==> config.mk <==
export PLATFORM = asap7
export DESIGN_NAME = icache_direct_mapped_flat
export DESIGN_NICKNAME = d
export VERILOG_FILES = /design/src/rtl/icache_direct_mapped_if.sv /design/src/rtl/icache_direct_mapped.sv /design/src/flat_wrapper.sv
export SDC_FILE = /design/constraint.sdc
export NUM_CORES = 1
export LEC_CHECK = 0
export ABC_AREA = 1
export BUFFER_PORTS_ARGS = -buffer_cell BUFx4_ASAP7_75t_R
export CAP_MARGIN = 30
export CELL_PAD_IN_SITES_DETAIL_PLACEMENT = 0
export CELL_PAD_IN_SITES_GLOBAL_PLACEMENT = 1
export CORE_MARGIN = 1.2
export CORE_UTILIZATION = 51
export CORNER = BC
export CTS_CLUSTER_DIAMETER = 15
export DETAILED_ROUTE_END_ITERATION = 12
export PLACE_DENSITY_LB_ADDON = 0.25
export SETUP_SLACK_MARGIN = 5.0
export SLEW_MARGIN = 20
export SYNTH_ARGS = -nofsm -noshare
export SYNTH_HDL_FRONTEND = slang
export SYNTH_SLANG_ARGS = --single-unit
==> constraint.sdc <==
# times in ps, capacitances in fF
create_clock -name CLK -period 417 [get_ports CLK]
set_input_delay 20.85 -clock CLK [delete_from_list [all_inputs] [get_ports CLK]]
set_output_delay 20.85 -clock CLK [all_outputs]
set_load 1 [all_outputs]
==> src/rtl/icache_direct_mapped_if.sv <==
// icache_direct_mapped_if: fetch-port, memory-port and counter signals of the instruction cache
interface icache_direct_mapped_if #(parameter int W = 32);
  logic         imemREN;
  logic [W-1:0] imemaddr;
  logic         ihit;
  logic [W-1:0] imemload;
  logic         iREN;
  logic [W-1:0] iaddr;
  logic         iwait;
  logic [W-1:0] iload;
  logic [W-1:0] hit_count;
  logic [W-1:0] miss_count;
  modport slave (
    input  imemREN, imemaddr, iwait, iload,
    output ihit, imemload, iREN, iaddr, hit_count, miss_count
  );
  modport master (
    output imemREN, imemaddr, iwait, iload,
    input  ihit, imemload, iREN, iaddr, hit_count, miss_count
  );
endinterface

==> src/rtl/icache_direct_mapped.sv <==
// icache_direct_mapped: direct-mapped single-word-frame instruction cache with miss FSM and perf counters
module icache_direct_mapped #(
  parameter int SETS   = 16,
  parameter int WORD_W = 32
) (
  input logic                    CLK,
  input logic                    nRST,
  icache_direct_mapped_if.slave  bus
);
  localparam int IDX_W = $clog2(SETS);
  localparam int TAG_W = WORD_W - IDX_W - 2;
  typedef enum logic {IDLE, FETCH} state_t;
  state_t              state_q, state_d;
  logic [SETS-1:0]     valid_q;
  logic [TAG_W-1:0]    tag_q  [SETS];
  logic [WORD_W-1:0]   data_q [SETS];
  logic [WORD_W-1:0]   miss_addr_q, hit_cnt_q, miss_cnt_q;
  logic [IDX_W-1:0]    idx, fidx;
  logic [TAG_W-1:0]    tag, ftag;
  logic                hit, miss, fill;
  assign idx  = bus.imemaddr[IDX_W+1:2];
  assign tag  = bus.imemaddr[WORD_W-1:IDX_W+2];
  assign fidx = miss_addr_q[IDX_W+1:2];
  assign ftag = miss_addr_q[WORD_W-1:IDX_W+2];
  assign bus.hit_count  = hit_cnt_q;
  assign bus.miss_count = miss_cnt_q;
  // lookup in IDLE, memory request in FETCH; fill completes on the first edge with iwait low
  always_comb begin
    state_d      = state_q;
    hit          = 1'b0;
    miss         = 1'b0;
    fill         = 1'b0;
    bus.iREN     = 1'b0;
    bus.iaddr    = '0;
    bus.ihit     = 1'b0;
    bus.imemload = '0;
    if (state_q == IDLE) begin
      hit          = bus.imemREN & valid_q[idx] & (tag_q[idx] == tag);
      miss         = bus.imemREN & ~hit;
      bus.ihit     = hit;
      bus.imemload = hit ? data_q[idx] : '0;
      state_d      = miss ? FETCH : IDLE;
    end else begin
      bus.iREN  = 1'b1;
      bus.iaddr = miss_addr_q;
      fill      = ~bus.iwait;
      state_d   = bus.iwait ? FETCH : IDLE;
    end
  end
  // state, frame array, latched miss address and saturating counters
  always_ff @(posedge CLK or negedge nRST) begin
    if (!nRST) begin
      state_q     <= IDLE;
      valid_q     <= '0;
      miss_addr_q <= '0;
      hit_cnt_q   <= '0;
      miss_cnt_q  <= '0;
      for (int i = 0; i < SETS; i++) begin
        tag_q[i]  <= '0;
        data_q[i] <= '0;
      end
    end else begin
      state_q <= state_d;
      if (miss) miss_addr_q <= {bus.imemaddr[WORD_W-1:2], 2'b00};
      if (miss && miss_cnt_q != '1) miss_cnt_q <= miss_cnt_q + 1'b1;
      if (hit && hit_cnt_q != '1) hit_cnt_q <= hit_cnt_q + 1'b1;
      if (fill) begin
        valid_q[fidx] <= 1'b1;
        tag_q[fidx]   <= ftag;
        data_q[fidx]  <= bus.iload;
      end
    end
  end
endmodule

==> src/flat_wrapper.sv <==
// flat-port wrapper written by rule: the top's interface ports become plain ports
module icache_direct_mapped_flat 
#(
  parameter int SETS   = 16,
  parameter int WORD_W = 32
)
  (CLK, nRST, bus_imemREN, bus_imemaddr, bus_iwait, bus_iload, bus_ihit, bus_imemload, bus_iREN, bus_iaddr, bus_hit_count, bus_miss_count);
  icache_direct_mapped_if bus_i ();
  input logic CLK;
  input logic nRST;
  input wire logic [$bits(bus_i.imemREN)-1:0] bus_imemREN;
  input wire logic [$bits(bus_i.imemaddr)-1:0] bus_imemaddr;
  input wire logic [$bits(bus_i.iwait)-1:0] bus_iwait;
  input wire logic [$bits(bus_i.iload)-1:0] bus_iload;
  output wire logic [$bits(bus_i.ihit)-1:0] bus_ihit;
  output wire logic [$bits(bus_i.imemload)-1:0] bus_imemload;
  output wire logic [$bits(bus_i.iREN)-1:0] bus_iREN;
  output wire logic [$bits(bus_i.iaddr)-1:0] bus_iaddr;
  output wire logic [$bits(bus_i.hit_count)-1:0] bus_hit_count;
  output wire logic [$bits(bus_i.miss_count)-1:0] bus_miss_count;
  assign bus_i.imemREN = bus_imemREN;
  assign bus_i.imemaddr = bus_imemaddr;
  assign bus_i.iwait = bus_iwait;
  assign bus_i.iload = bus_iload;
  assign bus_ihit = bus_i.ihit;
  assign bus_imemload = bus_i.imemload;
  assign bus_iREN = bus_i.iREN;
  assign bus_iaddr = bus_i.iaddr;
  assign bus_hit_count = bus_i.hit_count;
  assign bus_miss_count = bus_i.miss_count;
  icache_direct_mapped #(.SETS(SETS), .WORD_W(WORD_W)) u_core (.CLK(CLK), .nRST(nRST), .bus(bus_i));
endmodule
Word level (Yosys, flattened, before mapping)
Index checks and enable logic that the tools add are counted.
Widths: inputs -> output; s select.
{"block": "totals", "latch_bits": 0, "mem_count": 0, "regBits": 1039, "romBits": 0, "ram_bits": 0, "wordCells": 86}
{"block": "classes", "n_shift": 0, "mul": 0, "order_cmp": 6, "bitwise": 8, "n_reduce_logical": 4, "div_mod_pow": 0, "muxes": 26, "n_eq_ne": 3, "n_addsub": 2}
{"cell": "$bwmux 512", "n": 1}
{"cell": "$bwmux 416", "n": 1}
{"cell": "$mux 32", "n": 6}
{"cell": "$bmux 32 s4", "n": 1}
{"cell": "$demux 32 s4", "n": 1}
{"cell": "$bmux 26 s4", "n": 1}
{"cell": "$demux 26 s4", "n": 1}
{"cell": "$mux 26", "n": 3}
{"cell": "$add 32x1->32 const B", "n": 2}
{"cell": "$ne 32x32->1 const B", "n": 2}
{"cell": "$eq 26x26->1", "n": 1}
{"cell": "$or 16x16->16", "n": 1}
{"cell": "$ge 5x5->1 const B", "n": 2}
{"cell": "$lt 4x5->1 const B", "n": 2}
{"cell": "$not 4->5", "n": 2}
{"cell": "$mux 1", "n": 9}
{"cell": "$lt 5x1->1 const B", "n": 1}
{"cell": "$bmux 1 s4", "n": 1}
{"cell": "$demux 1 s4", "n": 1}
{"cell": "$ge 4x1->1 const B", "n": 1}
{"cell": "$logic_and 1x1->1", "n": 4}
{"cell": "$and 1x1->1", "n": 3}
{"cell": "$not 1->1", "n": 2}

Logic depth before layout (Yosys ltp)
Gate-level depths: netlist of run 1.
{"block": "depth", "depth_word": 10, "depth_mapped": 20, "ltp_nobuf": 17}

Worst setup path before layout of run 1
Ideal clock, no wire load.
{"block": "synth_timing", "path_kind": "register to register", "from": "reg u_core.hit_cnt_q[0] (netlist: u_core.bus.hit_count[0])", "to": "reg u_core.hit_cnt_q[15] (netlist: u_core.bus.hit_count[15])", "required_time_ps": 402.1, "setup_time_ps": 14.9, "path_stages_with_launch": 16, "path_slack_ps": 113.3, "t_arrival_ps": 288.8, "path_buffers": 1, "path_cell_list": "DFFASRHQNx1 > INVx2 > AND3x1 > AND3x1 > NAND2x1 > NOR2x1 > NAND2x1 > NOR2x1 > NAND3x1 > NOR2x1 > BUFx6f > NOR2x1 > AND2x2 > NAND2x1 > INVx1 > NOR2x1"}
{"block": "synth_via", "elab_chain_cells": 2}
{"item": "start: declaration", "line": "icache_direct_mapped.sv:17", "rtl": "logic [WORD_W-1:0] miss_addr_q, hit_cnt_q, miss_cnt_q;"}
{"item": "start signal: assignment", "line": "icache_direct_mapped.sv:66", "rtl": "if (hit && hit_cnt_q != '1) hit_cnt_q <= hit_cnt_q + 1'b1;"}
{"item": "branches (longest 2 deep; another with $add 32x1->32)"}
Parallel ways; which one is timed is not known.
A chain may end at the register's enable or synchronous reset.

Worst setup path in the final report of run 1
{"block": "layout_timing", "from": "reg u_core.tag_q[151] (netlist bit)", "to": "out bus_imemload[4]"}
{"block": "layout_via", "elab_chain_cells": 7}
{"item": "start: declaration", "line": "icache_direct_mapped.sv:15", "rtl": "logic [TAG_W-1:0] tag_q [SETS];"}
{"item": "start signal: indexed assignment", "line": "icache_direct_mapped.sv:69", "rtl": "tag_q[fidx] <= ftag;"}
{"item": "$bmux 26 s4", "line": "icache_direct_mapped.sv:38", "rtl": "hit = bus.imemREN & valid_q[idx] & (tag_q[idx] == tag);"}
{"item": "$mux 26 (implied by the code) (2 in series)", "line": "icache_direct_mapped.sv:38"}
{"item": "$eq 26x26->1", "line": "icache_direct_mapped.sv:38"}
{"item": "$and 1x1->1", "line": "icache_direct_mapped.sv:38"}
{"item": "$mux 32", "line": "icache_direct_mapped.sv:41", "rtl": "bus.imemload = hit ? data_q[idx] : '0;"}
{"item": "$mux 32", "line": "icache_direct_mapped.sv:37", "rtl": "if (state_q == IDLE) begin"}
{"item": "end: declaration", "line": "flat_wrapper.sv:16", "rtl": "output wire logic [$bits(bus_i.imemload)-1:0] bus_imemload;"}
No other way between the ends. The select of a mux whose other input is x is not followed.

==> results of run 1 <==
[power breakdown]
| part | internal (W) | leakage (nW) | switching, W | total, W |
|---|---|---|---|---|
| combinational | 0.00311 | 326 | 0.00255 | 0.00566 |
| sequential | 0.00624 | 123 | 0.00139 | 0.00764 |
| clock | 0.00157 | 24.0 | 0.00141 | 0.00298 |
| total | 0.0109 | 473 | 0.00535 | 0.0163 |
[cell usage after synthesis (all sizes together)]
cell       instances  area share
XOR2              26      0.0048
AND2             163       0.016
OR4                6     0.00071
INV              394       0.020
AND4               8     0.00094
OAI21            264       0.035
OA211              1     0.00013
TIELO              1    0.000050
AND5               3     0.00040
AOI211             2     0.00040
NOR2            1069        0.11
OA22              30      0.0050
NOR3              19      0.0037
OR2               10      0.0010
OA21             264       0.031
NAND3             40      0.0074
XNOR2              3     0.00055
AND3             104       0.010
AOI21            375       0.050
AO32               8      0.0011
AO21            1309        0.13
NAND2            615       0.062
BUF              504       0.051
TIEHI              1    0.000050
DFFASRHQN       1039        0.45
[cell usage in the layout (no fill, tap or decap), drive strengths merged, types with 104 or more instances in the layout]
master / n
AOI21: 375
NAND2: 615
AO21: 1309
BUF: 816
TIEHI: 1039
DFFASRHQN: 1039
AND2: 163
INV: 409
OA21: 264
OAI21: 264
AND3: 104
NOR2: 1069
[layer usage]
layer  GRT usage  part of all wire
M2        0.3288              0.37
M3        0.2748              0.51
M4       0.01914              0.11
M5       0.01604             0.018
M6             0                 0
M7             0                 0
[critical path, cell delays in order, from the launching register on]
cell and delay (ps):
DFFASRHQNx1 44, INVx1 10, NAND2x1 8, AOI21x1 11, INVx1 9, NAND2x1 15
AOI21x1 11, INVx1 11, AOI21x1 8, NOR2x1 17, NOR2x1 19, NAND2x1 12
NOR2x1 12, NAND2x2 12, NOR2x2 12, NAND2x2 19, BUFx6f 28, BUFx12f 16
NOR2x2 7, BUFx6f 12
[layout make-up]
type | instances | share of cell area
timing repair buffer | 728 | 0.07256
clock inverter | 20 | 0.003147
tap | 381 | 0.01137
inverter | 394 | 0.01811
tie | 1041 | 0.04658
multi-input combinational | 4319 | 0.4221
sequential | 1039 | 0.4029
clock buffer | 88 | 0.02321
[timing repair]
item                                   CTS  global route
hold buffers                           257             2
gates cloned                             0             0
endpoints found under the hold margin  851            25
setup buffers                           15            10
resized for setup                       77             3
setup endpoints to repair               32            33
pin swaps                               16            18
[per-stage QoR]
stage                     setup TNS, ps  total power (W)  hold WS, ps
after floorplan                       0          0.01250        3.946
after global placement           -43.58          0.01310        26.42
after detailed placement         -32.06          0.01316        25.62
after CTS                        -275.6          0.01625      0.07793
after global routing             -590.5          0.01676        2.930
final                            -21.84          0.01628        9.470
[state kept, by name, summed over array words and instances (netlist names)]
| name | count |
|---|---|
| u_core.state_q | 1 |
| u_core.miss_addr_q | 30 |
| u_core.data_q | 512 |
| u_core.tag_q | 416 |
| u_core.bus.miss_count | 32 |
| u_core.valid_q | 16 |
| u_core.bus.hit_count | 32 |
[final timing paths]
kind,start,endpoint,slack (ps),cells past startpoint
setup / recovery,u_core.tag_q[151]$_DFFE_PN0P_,bus_imemload[4],-3,19
max in group asynchronous,nRST,u_core.data_q[211]$_DFFE_PN0P_,204,9
min in group CLK,bus_imemaddr[26],u_core.miss_addr_q[26]$_DFFE_PN0P_,10,7
setup reg to reg,u_core.bus.hit_count[0]$_DFFE_PN0P_,u_core.bus.hit_count[7]$_DFFE_PN0P_,50,15
hold reg to reg,u_core.valid_q[14]$_DFFE_PN0P_,u_core.valid_q[14]$_DFFE_PN0P_,38,1
hold / removal,nRST,u_core.bus.hit_count[2]$_DFFE_PN0P_,9,6
[cell families (layout without fill, tap and decap cells)]
kind of cell           Yosys count  count (layout)
AO/OA/AOI/OAI                 2253            2253
XOR/XNOR                        29              29
buffers and inverters          898            1230
flip-flops                    1039            1039
other                            2            1041
AND/OR/NAND/NOR               2037            2037
==> flow_summary_export.csv, run 1 <==
group,metric,value,unit
placement,placed_cells,7617,
route,drc_errors,0,
worst_setup_path,path_class,"reg -> out",
cells_and_area,final_cell_area,977.5,um2
cells_and_area,fin_util,0.5788,
worst_setup_path,end_kind,"primary output",
cells_and_area,area_growth,12.68,%
route,drtIter0Drc,1407,
worst_setup_path,worstPathArrival,400,ps
grt,grt_pass1_wl,31.84,mm
grt,grtUsageTotal,0.1308,
cells_and_area,multi_input_area,412.6,um2
synth,ys_warn_count,1,
clock_network,cts.path.max_buffers,3,
synth,synth_area,867.5,um2
worst_setup_path,crit_path_start_kind,"flip-flop",
floorplan,fp.coreArea,1689,um2
worst_hold_path,min_path_type,"in -> async",
synth,ys_types,38,
route,wl_m4,2.263,mm
run,drv_cap,0,
placement,port_buffers,193,
status,violations,"max-slew violations, negative setup slack",
clock_network,root_buffer,"BUFx8",
cells_and_area,layout.cells.non_filler,8010,
synth,synth_comb_area_leader,"compound AO/OA/AOI/OAI gates",
timing,hold_viol_final,0,
timing,slew_headroom,-0.03739,
route,ant_nets,0,
route,firstDrtPassIters,4,
clock_network,cts_tree,"done",
worst_setup_path,crit_fanout,6,
placement,dp_hpwl,13.47,mm
route,vias,61520,
route,viasPerCell,7.681,
timing,fin_skew,11.34,ps
clock_network,cts.clk_slew.worst_paths,15,ps
timing,grt_setup_unrepaired,"yes",
synth,synth-xor-area-share,0.005361,
placement,pre_cts_ws,-4.966,ps
route,wl_m2,7.824,mm
grt,grt_max_degree,137,
floorplan,die_h,43.64,um
power,peakVddDrop,6.781,mV
cells_and_area,nFillCells,8882,
grt,overflow,0,
clock_network,cts.sinks,1039,
power,p_leak,472.5,nW
synth,yosys_register_bits,1039,
grt,grt_pass1_vias,54150,
clock_network,cts_buffers,57,
synth,synth_fa_ha_area_frac,0,
power,powerDensity,16650,nW/um2
worst_setup_path,worstPathRequired,396,ps
synth,avgSynthCellArea,0.1386,um2
clock_network,htree_levels,2,
floorplan,row_count,152,
route,postRouteWirelength,21.14,mm
synth,synth_compound_area_frac,0.2558,
route,post_drt_wl_per_cell,2.639,um
timing,post-route-min-period,420.4,ps
timing,worstMarginPinSlew,332.0,ps
route,wl_m3,10.68,mm
floorplan,die-area,1905,um2
clock_network,clk_latency,88,ps
floorplan,dieWidth,43.64,um
cells_and_area,drive_gt1_frac,0.1846,
timing,setup_violations,14,
floorplan,top_level_ports,198,
timing,period_share,1.008,
timing,slew_viol_final,47,
cells_and_area,fin_nets,7648,
synth,syn_inst,6258,
synth,yosysSeqAreaShare,0.4540,
placement,dpl_cell_area,928.0,um2
synth,synth-simple-area-share,0.2135,
timing,max_freq,2.379,GHz
floorplan,start_util,0.5137,
cells_and_area,sequential_cell_area,393.9,um2
status,status,"finished, violations left",
placement,gp_congestion,0.5852,
timing,setup_ws,-3.420,ps
cells_and_area,num_antenna_cells,0,
Note: power is estimated with default switching activity, not from simulation.
==> inputs of run 2 (changes only) <==
--- a/config.mk
+++ b/config.mk
@@ -5,7 +5,6 @@
 export SDC_FILE = /design/constraint.sdc
 export NUM_CORES = 1
 export LEC_CHECK = 0
-export ABC_AREA = 1
 export BUFFER_PORTS_ARGS = -buffer_cell BUFx4_ASAP7_75t_R
 export CAP_MARGIN = 30
 export CELL_PAD_IN_SITES_DETAIL_PLACEMENT = 0
==> flow_summary_export.csv, run 2 <==
group,metric,value,unit
route,ant_nets,0,
clock_network,cts_tree,"done",
timing,hold_viol_final,0,
grt,grt_max_degree,98,
timing,worstMarginPinSlew,214.9,ps
cells_and_area,fin_nets,6933,
synth,yosysTopAreaCell,"DFFASRHQNx1",
synth,synth_area_leaders,"DFFASRHQNx1 49%, AO21x1 8.0%, AND3x1 6.0%",
worst_setup_path,path_class,"reg -> out",
grt,overflow,0,
synth,async_flop_share,1.000,
clock_network,cts.sinks,1039,
worst_setup_path,end_kind,"primary output",
synth,synth_area,802.7,um2
synth,synth_fa_ha_area_frac,0,
timing,setup_ws,-12.11,ps
floorplan,top_level_ports,198,
clock_network,clk_latency,87,ps
placement,port_buffers,193,
synth,synthFlopType,"DFFASRHQNx1",
floorplan,start_util,0.5145,
synth,synth-simple-area-share,0.2002,
clock_network,cts_buffers,55,
synth,synth_comb_area_leader,"compound AO/OA/AOI/OAI gates",
power,powerDensity,15650,nW/um2
synth,ys_warn_count,1,
cells_and_area,layout_common_cells,"1039 x DFFASRHQNx1, 1039 x TIEHIx1, 731 x AO21x1",
timing,slew_viol_final,0,
cells_and_area,reg.largest.list,"u_core.data_q: 512 flops, u_core.tag_q: 416 flops",
route,drtIter0Drc,1618,
grt,grtUsageTotal,0.1425,
route,vias,59820,
grt,grt_pass1_wl,31.43,mm
worst_setup_path,crit_fanout,7,
floorplan,dieWidth,42.07,um
route,post_drt_wl_per_cell,2.962,um
synth,synth-xor-area-share,0.01246,
synth,synth_compound_area_frac,0.2203,
timing,fin_skew,10.92,ps
power,peakVddDrop,7.202,mV
cells_and_area,largest_reg_flops,512,
status,violations,"negative setup slack",
synth,yosys_register_bits,1039,
placement,gp_congestion,0.5721,
cells_and_area,drive_gt1_frac,0.2362,
placement,dp_hpwl,12.73,mm
floorplan,row_count,146,
timing,slew_headroom,0.3285,
route,firstDrtPassIters,4,
timing,fin_hold_ws,5.950,ps
timing,period_share,1.029,
timing,setup_tns,-245.6,ps
clock_network,cts.clk_slew.worst_paths,19,ps
floorplan,fp.coreArea,1560,um2
clock_network,cts.path.max_buffers,3,
timing,post-route-min-period,429.1,ps
cells_and_area,top_register,"u_core.data_q",
worst_setup_path,crit_path_start_kind,"flip-flop",
cells_and_area,num_antenna_cells,0,
status,status,"finished, violations left",
worst_setup_path,worstPathArrival,408,ps
timing,setup_violations,31,
route,drc_errors,0,
synth,synth_common_cells,"1039 x DFFASRHQNx1, 731 x AO21x1, 552 x AND3x1, 518 x BUFx2, 483 x NAND2x1",
timing,grt_setup_unrepaired,"yes",
timing,max_freq,2.330,GHz
run,drv_cap,0,
synth,synth_top_area_frac,0.4906,
power,p_leak,483.0,nW
route,postRouteWirelength,21.56,mm
worst_setup_path,worstPathRequired,396,ps
worst_hold_path,min_path_type,"in -> reg",
floorplan,die_h,42.07,um
cells_and_area,fin_util,0.5825,
floorplan,die-area,1770,um2
synth,avgSynthCellArea,0.1423,um2
clock_network,htree_levels,2,
synth,syn_inst,5641,
grt,grt_pass1_vias,51210,
synth,synth_most_common_cell,"DFFASRHQNx1",
clock_network,root_buffer,"BUFx8",
cells_and_area,area_growth,13.21,%
route,viasPerCell,8.222,
synth,ys_types,37,
synth,yosysSeqAreaShare,0.4906,
[run 2: changes by cell type in the layout (fill, tap and decap cells not counted), sizes merged, moves of 51 or more]
cell / before / now
NAND2: 615 / 483
BUF: 816 / 765
AO21: 1309 / 731
INV: 409 / 490
OA21: 264 / 146
XNOR2: 3 / 62
AND3: 104 / 552
OAI21: 264 / 11
NOR2: 1069 / 363
OA211: 1 / 394
OR3: 0 / 141
[run 2: path summary, 6_finish.rpt]
path                                                 startpoint                              endpoint  slack [ps]  cells past startpoint
max                               u_core.tag_q[139]$_DFFE_PN0P_                      bus_imemload[29]         -12                     12
min                                            bus_imemaddr[31]    u_core.miss_addr_q[31]$_DFFE_PN0P_           6                      6
max reg2reg                u_core.bus.miss_count[0]$_DFFE_PN0P_  u_core.bus.miss_count[1]$_DFFE_PN0P_          31                     11
min reg2reg                         u_core.tag_q[6]$_DFFE_PN0P_           u_core.tag_q[6]$_DFFE_PN0P_          39                      1
max in group asynchronous                                  nRST         u_core.tag_q[180]$_DFFE_PN0P_         199                      8
min in group asynchronous                                  nRST        u_core.data_q[464]$_DFFE_PN0P_          17                      6
[run 2: what timing repair did]
item                                   4_1_cts  5_1_grt
endpoints found under the hold margin      994        0
setup endpoints to repair                   33       33
setup buffers                               16        8
resized for setup                           64        5
hold buffers                               280        0
pin swaps                                    4        7
gates cloned                                 4        0
[run 2: final cells by class]
type | instances | area, um2
Sequential cell | 1039 | 393.9
Tap cell | 366 | 10.67
Timing Repair Buffer | 672 | 64.97
Tie cell | 1041 | 45.53
Clock inverter | 9 | 0.7582
Clock buffer | 93 | 22.96
Fill cell | 8377 | 651.5
Multi-Input combinational cell | 3575 | 348.9
Inverter | 481 | 21.13
[run 2: stage by stage]
step                area (um2)  total power [W]  setup slack [ps]  cells
floorplan                848.2          0.01058             51.18   6680
finish                   908.8          0.01423            -12.11   7276
global route             908.8          0.01460            -26.91   7276
CTS                      906.5          0.01416            -26.36   7264
global placement         858.2          0.01112             14.56   6861
detailed placement       858.5          0.01118             10.52   6862
[run 2: cells by family (layout without fill, tap and decap cells)]
group	Yosys count	count (layout)
compound gates	1697	1697
xor+xnor	62	62
simple gates	1816	1816
flops	1039	1039
other cells	2	1041
buf+inv	1025	1255
[run 2: where the power goes]
| group | internal [W] | leakage, nW | switching [W] |
|---|---|---|---|
| logic | 0.00241 | 336 | 0.00201 |
| clock network | 0.00155 | 23.0 | 0.00135 |
| registers | 0.00579 | 124 | 0.00112 |
[run 2: metal layers]
metal | routed length [um] | vias to the layer above | track usage
M7 | 0 | - | 0
M6 | 0 | 0 | 0
M5 | 337 | 0 | 0.01519
M4 | 3031 | 269 | 0.02715
M3 | 10670 | 4814 | 0.2953
M2 | 7518 | 34370 | 0.3601
M1 | - | 20370 | -
[run 2: critical path, stage by stage (launching register included)]
cell and delay [ps]:
DFFASRHQNx1 47, NAND2x1 7, OA211x2 26, OA33x2 29, AND2x2 15, XNOR2x2 20, AND5x2 31, AND5x2 28
AND4x2 36, BUFx6f 18, BUFx12f 16, OA21x2 21, BUFx6f 13
==> inputs of run 3 (changes only) <==
--- a/config.mk
+++ b/config.mk
@@ -13,9 +13,11 @@
 export CORE_UTILIZATION = 51
 export CORNER = BC
 export CTS_CLUSTER_DIAMETER = 15
+export CTS_CLUSTER_SIZE = 20
 export DETAILED_ROUTE_END_ITERATION = 12
 export PLACE_DENSITY_LB_ADDON = 0.25
 export SETUP_SLACK_MARGIN = 5.0
+export SKIP_LAST_GASP = 1
 export SLEW_MARGIN = 20
 export SYNTH_ARGS = -nofsm -noshare
 export SYNTH_HDL_FRONTEND = slang
==> constraint.sdc (replaced) <==
# times in ps, capacitances in fF
create_clock -name CLK -period 417 [get_ports CLK]
set_input_delay 83.4 -clock CLK [delete_from_list [all_inputs] [get_ports CLK]]
set_output_delay 83.4 -clock CLK [all_outputs]
set_load 1 [all_outputs]
==> flow_summary_export.csv, run 3 (synthesized netlist as in run 2, its figures left out) <==
group,metric,value,unit
status,status,"finished, violations left",
status,violations,"negative setup slack",
worst_hold_path,hold_path.startpoint,"bus_imemaddr[12]",
clock_network,htree_levels,2,
worst_setup_path,r2r_slack,27,ps
clock_network,root_buffer,"BUFx8",
worst_setup_path,worstPathRequired,334,ps
worst_setup_path,r2r_start,"u_core.bus.miss_count[0]$_DFFE_PN0P_",
floorplan,fp.coreArea,1560,um2
timing,grt_setup_unrepaired,"yes",
worst_setup_path,crit_path_start_kind,"input pin",
route,post_drt_wl_per_cell,3.103,um
clock_network,cts_tree,"done",
floorplan,top_level_ports,198,
power,p_leak,478.7,nW
cells_and_area,nFillCells,8269,
placement,pre_cts_ws,-86.14,ps
clock_network,cts.path.max_buffers,3,
cells_and_area,layout_common_cells,"1039 x DFFASRHQNx1, 1039 x TIEHIx1, 731 x AO21x1",
cells_and_area,num_antenna_cells,0,
route,firstDrtPassIters,7,
timing,setup_violations,33,
timing,period_share,1.192,
grt,overflow,0,
timing,fin_skew,11.71,ps
clock_network,cts.sinks,1039,
cells_and_area,drive_gt1_frac,0.2130,
worst_setup_path,reg2regPathDepth,11,
route,postRouteWirelength,21.94,mm
worst_setup_path,rr_endpoint,"u_core.bus.miss_count[1]$_DFFE_PN0P_",
grt,grt_max_degree,130,
worst_hold_path,whs_path_depth,2,
floorplan,dieWidth,42.07,um
worst_hold_path,holdPathEnd,"u_core.miss_addr_q[12]$_DFFE_PN0P_",
worst_setup_path,end_kind,"primary output",
grt,grt_pass1_wl,31.80,mm
grt,grt_pass1_vias,50170,
floorplan,start_util,0.5145,
timing,max_freq,2.012,GHz
cells_and_area,area_growth,11.63,%
cells_and_area,largest_reg_flops,512,
timing,worstMarginPinSlew,236.9,ps
placement,dp_hpwl,13.32,mm
floorplan,row_count,146,
placement,port_buffers,193,
timing,slew_viol_final,0,
cells_and_area,fin_util,0.5743,
cells_and_area,top_register,"u_core.data_q",
run,drv_cap,0,
timing,hold_viol_final,0,
power,powerDensity,15440,nW/um2
cells_and_area,final_cell_area,896.1,um2
cells_and_area,reg.largest.list,"u_core.data_q: 512 flops, u_core.tag_q: 416 flops",
placement,placed_cells,6976,
floorplan,die_h,42.07,um
clock_network,cts_buffers,57,
placement,gp_congestion,0.5893,
route,vias,59700,
route,ant_nets,0,
placement,dpl_cell_area,869.6,um2
worst_setup_path,crit_fanout,27,
cells_and_area,layout.cells.non_filler,7070,
grt,grtUsageTotal,0.1449,
worst_hold_path,min_path_type,"in -> reg",
floorplan,die-area,1770,um2
timing,setup_ws,-80.12,ps
route,viasPerCell,8.444,
route,drtIter0Drc,1714,
timing,slew_headroom,0.2597,
cells_and_area,fin_nets,6773,
worst_setup_path,path_class,"in -> out",
route,drc_errors,0,
clock_network,cts.clk_slew.worst_paths,15,ps
worst_setup_path,worstPathArrival,414,ps
power,peakVddDrop,5.539,mV
timing,post-route-min-period,497.1,ps
clock_network,clk_latency,88,ps
run 3: cell count changes in the layout (fill, tap and decap cells not counted), moves of 5 or more:
cell / before / now
BUFx12: 13 / 1
INVx3: 5 / 0
BUFx12f: 3 / 17
BUFx4f: 0 / 5
BUFx8: 16 / 6
BUFx2: 295 / 2
BUFx3: 121 / 214
BUFx6f: 93 / 109
BUFx4: 166 / 157
run 3: per-stage QoR:
stage                     hold WS (ps)  setup TNS [ps]  power, W
final                            14.68           -2449   0.01384
after global placement           38.54           -3987   0.01125
after floorplan                  37.22          -658.8   0.01060
after global routing             10.21           -2446   0.01419
after detailed placement         38.51           -4071   0.01131
after CTS                        4.520           -1993   0.01378
run 3: layer usage:
layer  up-vias  wire (um)  track usage
M5           0        345      0.01539
M3        5191      10490       0.2874
M7           -          0            0
M4         307       3372      0.03942
M2       34190       7732       0.3710
M6           0          0            0
M1       20000          -            -
run 3: power by group:
part	leakage [nW]	total (W)	internal, W	switching [W]
sequential	124	0.00691	0.00580	0.00111
clock	17.8	0.00249	0.00121	0.00128
combinational	337	0.00444	0.00238	0.00205
total	479	0.0138	0.00939	0.00445
run 3: final cells by class:
class                           count  area, um2  area share
Tie cell                         1041      45.53     0.05081
Inverter                          481      21.21     0.02367
Timing Repair Buffer              510      57.77     0.06447
Tap cell                          366      10.67     0.01191
Clock buffer                       58      17.63     0.01967
Multi-Input combinational cell   3575      349.4      0.3899
Sequential cell                  1039      393.9      0.4395
run 3: repair_timing:
item / 4_1_cts / 5_1_grt
setup endpoints to repair: 33 / 33
cloned: 6 / 1
pin swaps: 22 / 15
endpoints found under the hold margin: 9 / 0
gates resized for setup: 105 / 22
setup buffers: 24 / 1
hold buffers: 1 / 0
run 3: worst max path at each step:
stage                                        startpoint               end
after floorplan                         bus_imemaddr[2]  bus_imemload[22]
after global placement                  bus_imemaddr[2]   bus_imemload[0]
after CTS                 u_core.tag_q[235]$_DFFE_PN0P_   bus_imemload[0]
after global routing                    bus_imemaddr[4]  bus_imemload[31]
final                                   bus_imemaddr[4]  bus_imemload[17]
after detailed placement                bus_imemaddr[2]   bus_imemload[0]
run 3: worst max-delay path, cell delays in order:
cell,delay (ps)
BUFx8,17
BUFx6f,22
OA211x2,42
OA33x2,29
NAND2x1,15
OR2x2,17
AND4x1,20
AND4x1,30
AND4x2,32
BUFx6f,17
BUFx12f,17
OA21x2,21
BUFx6f,14
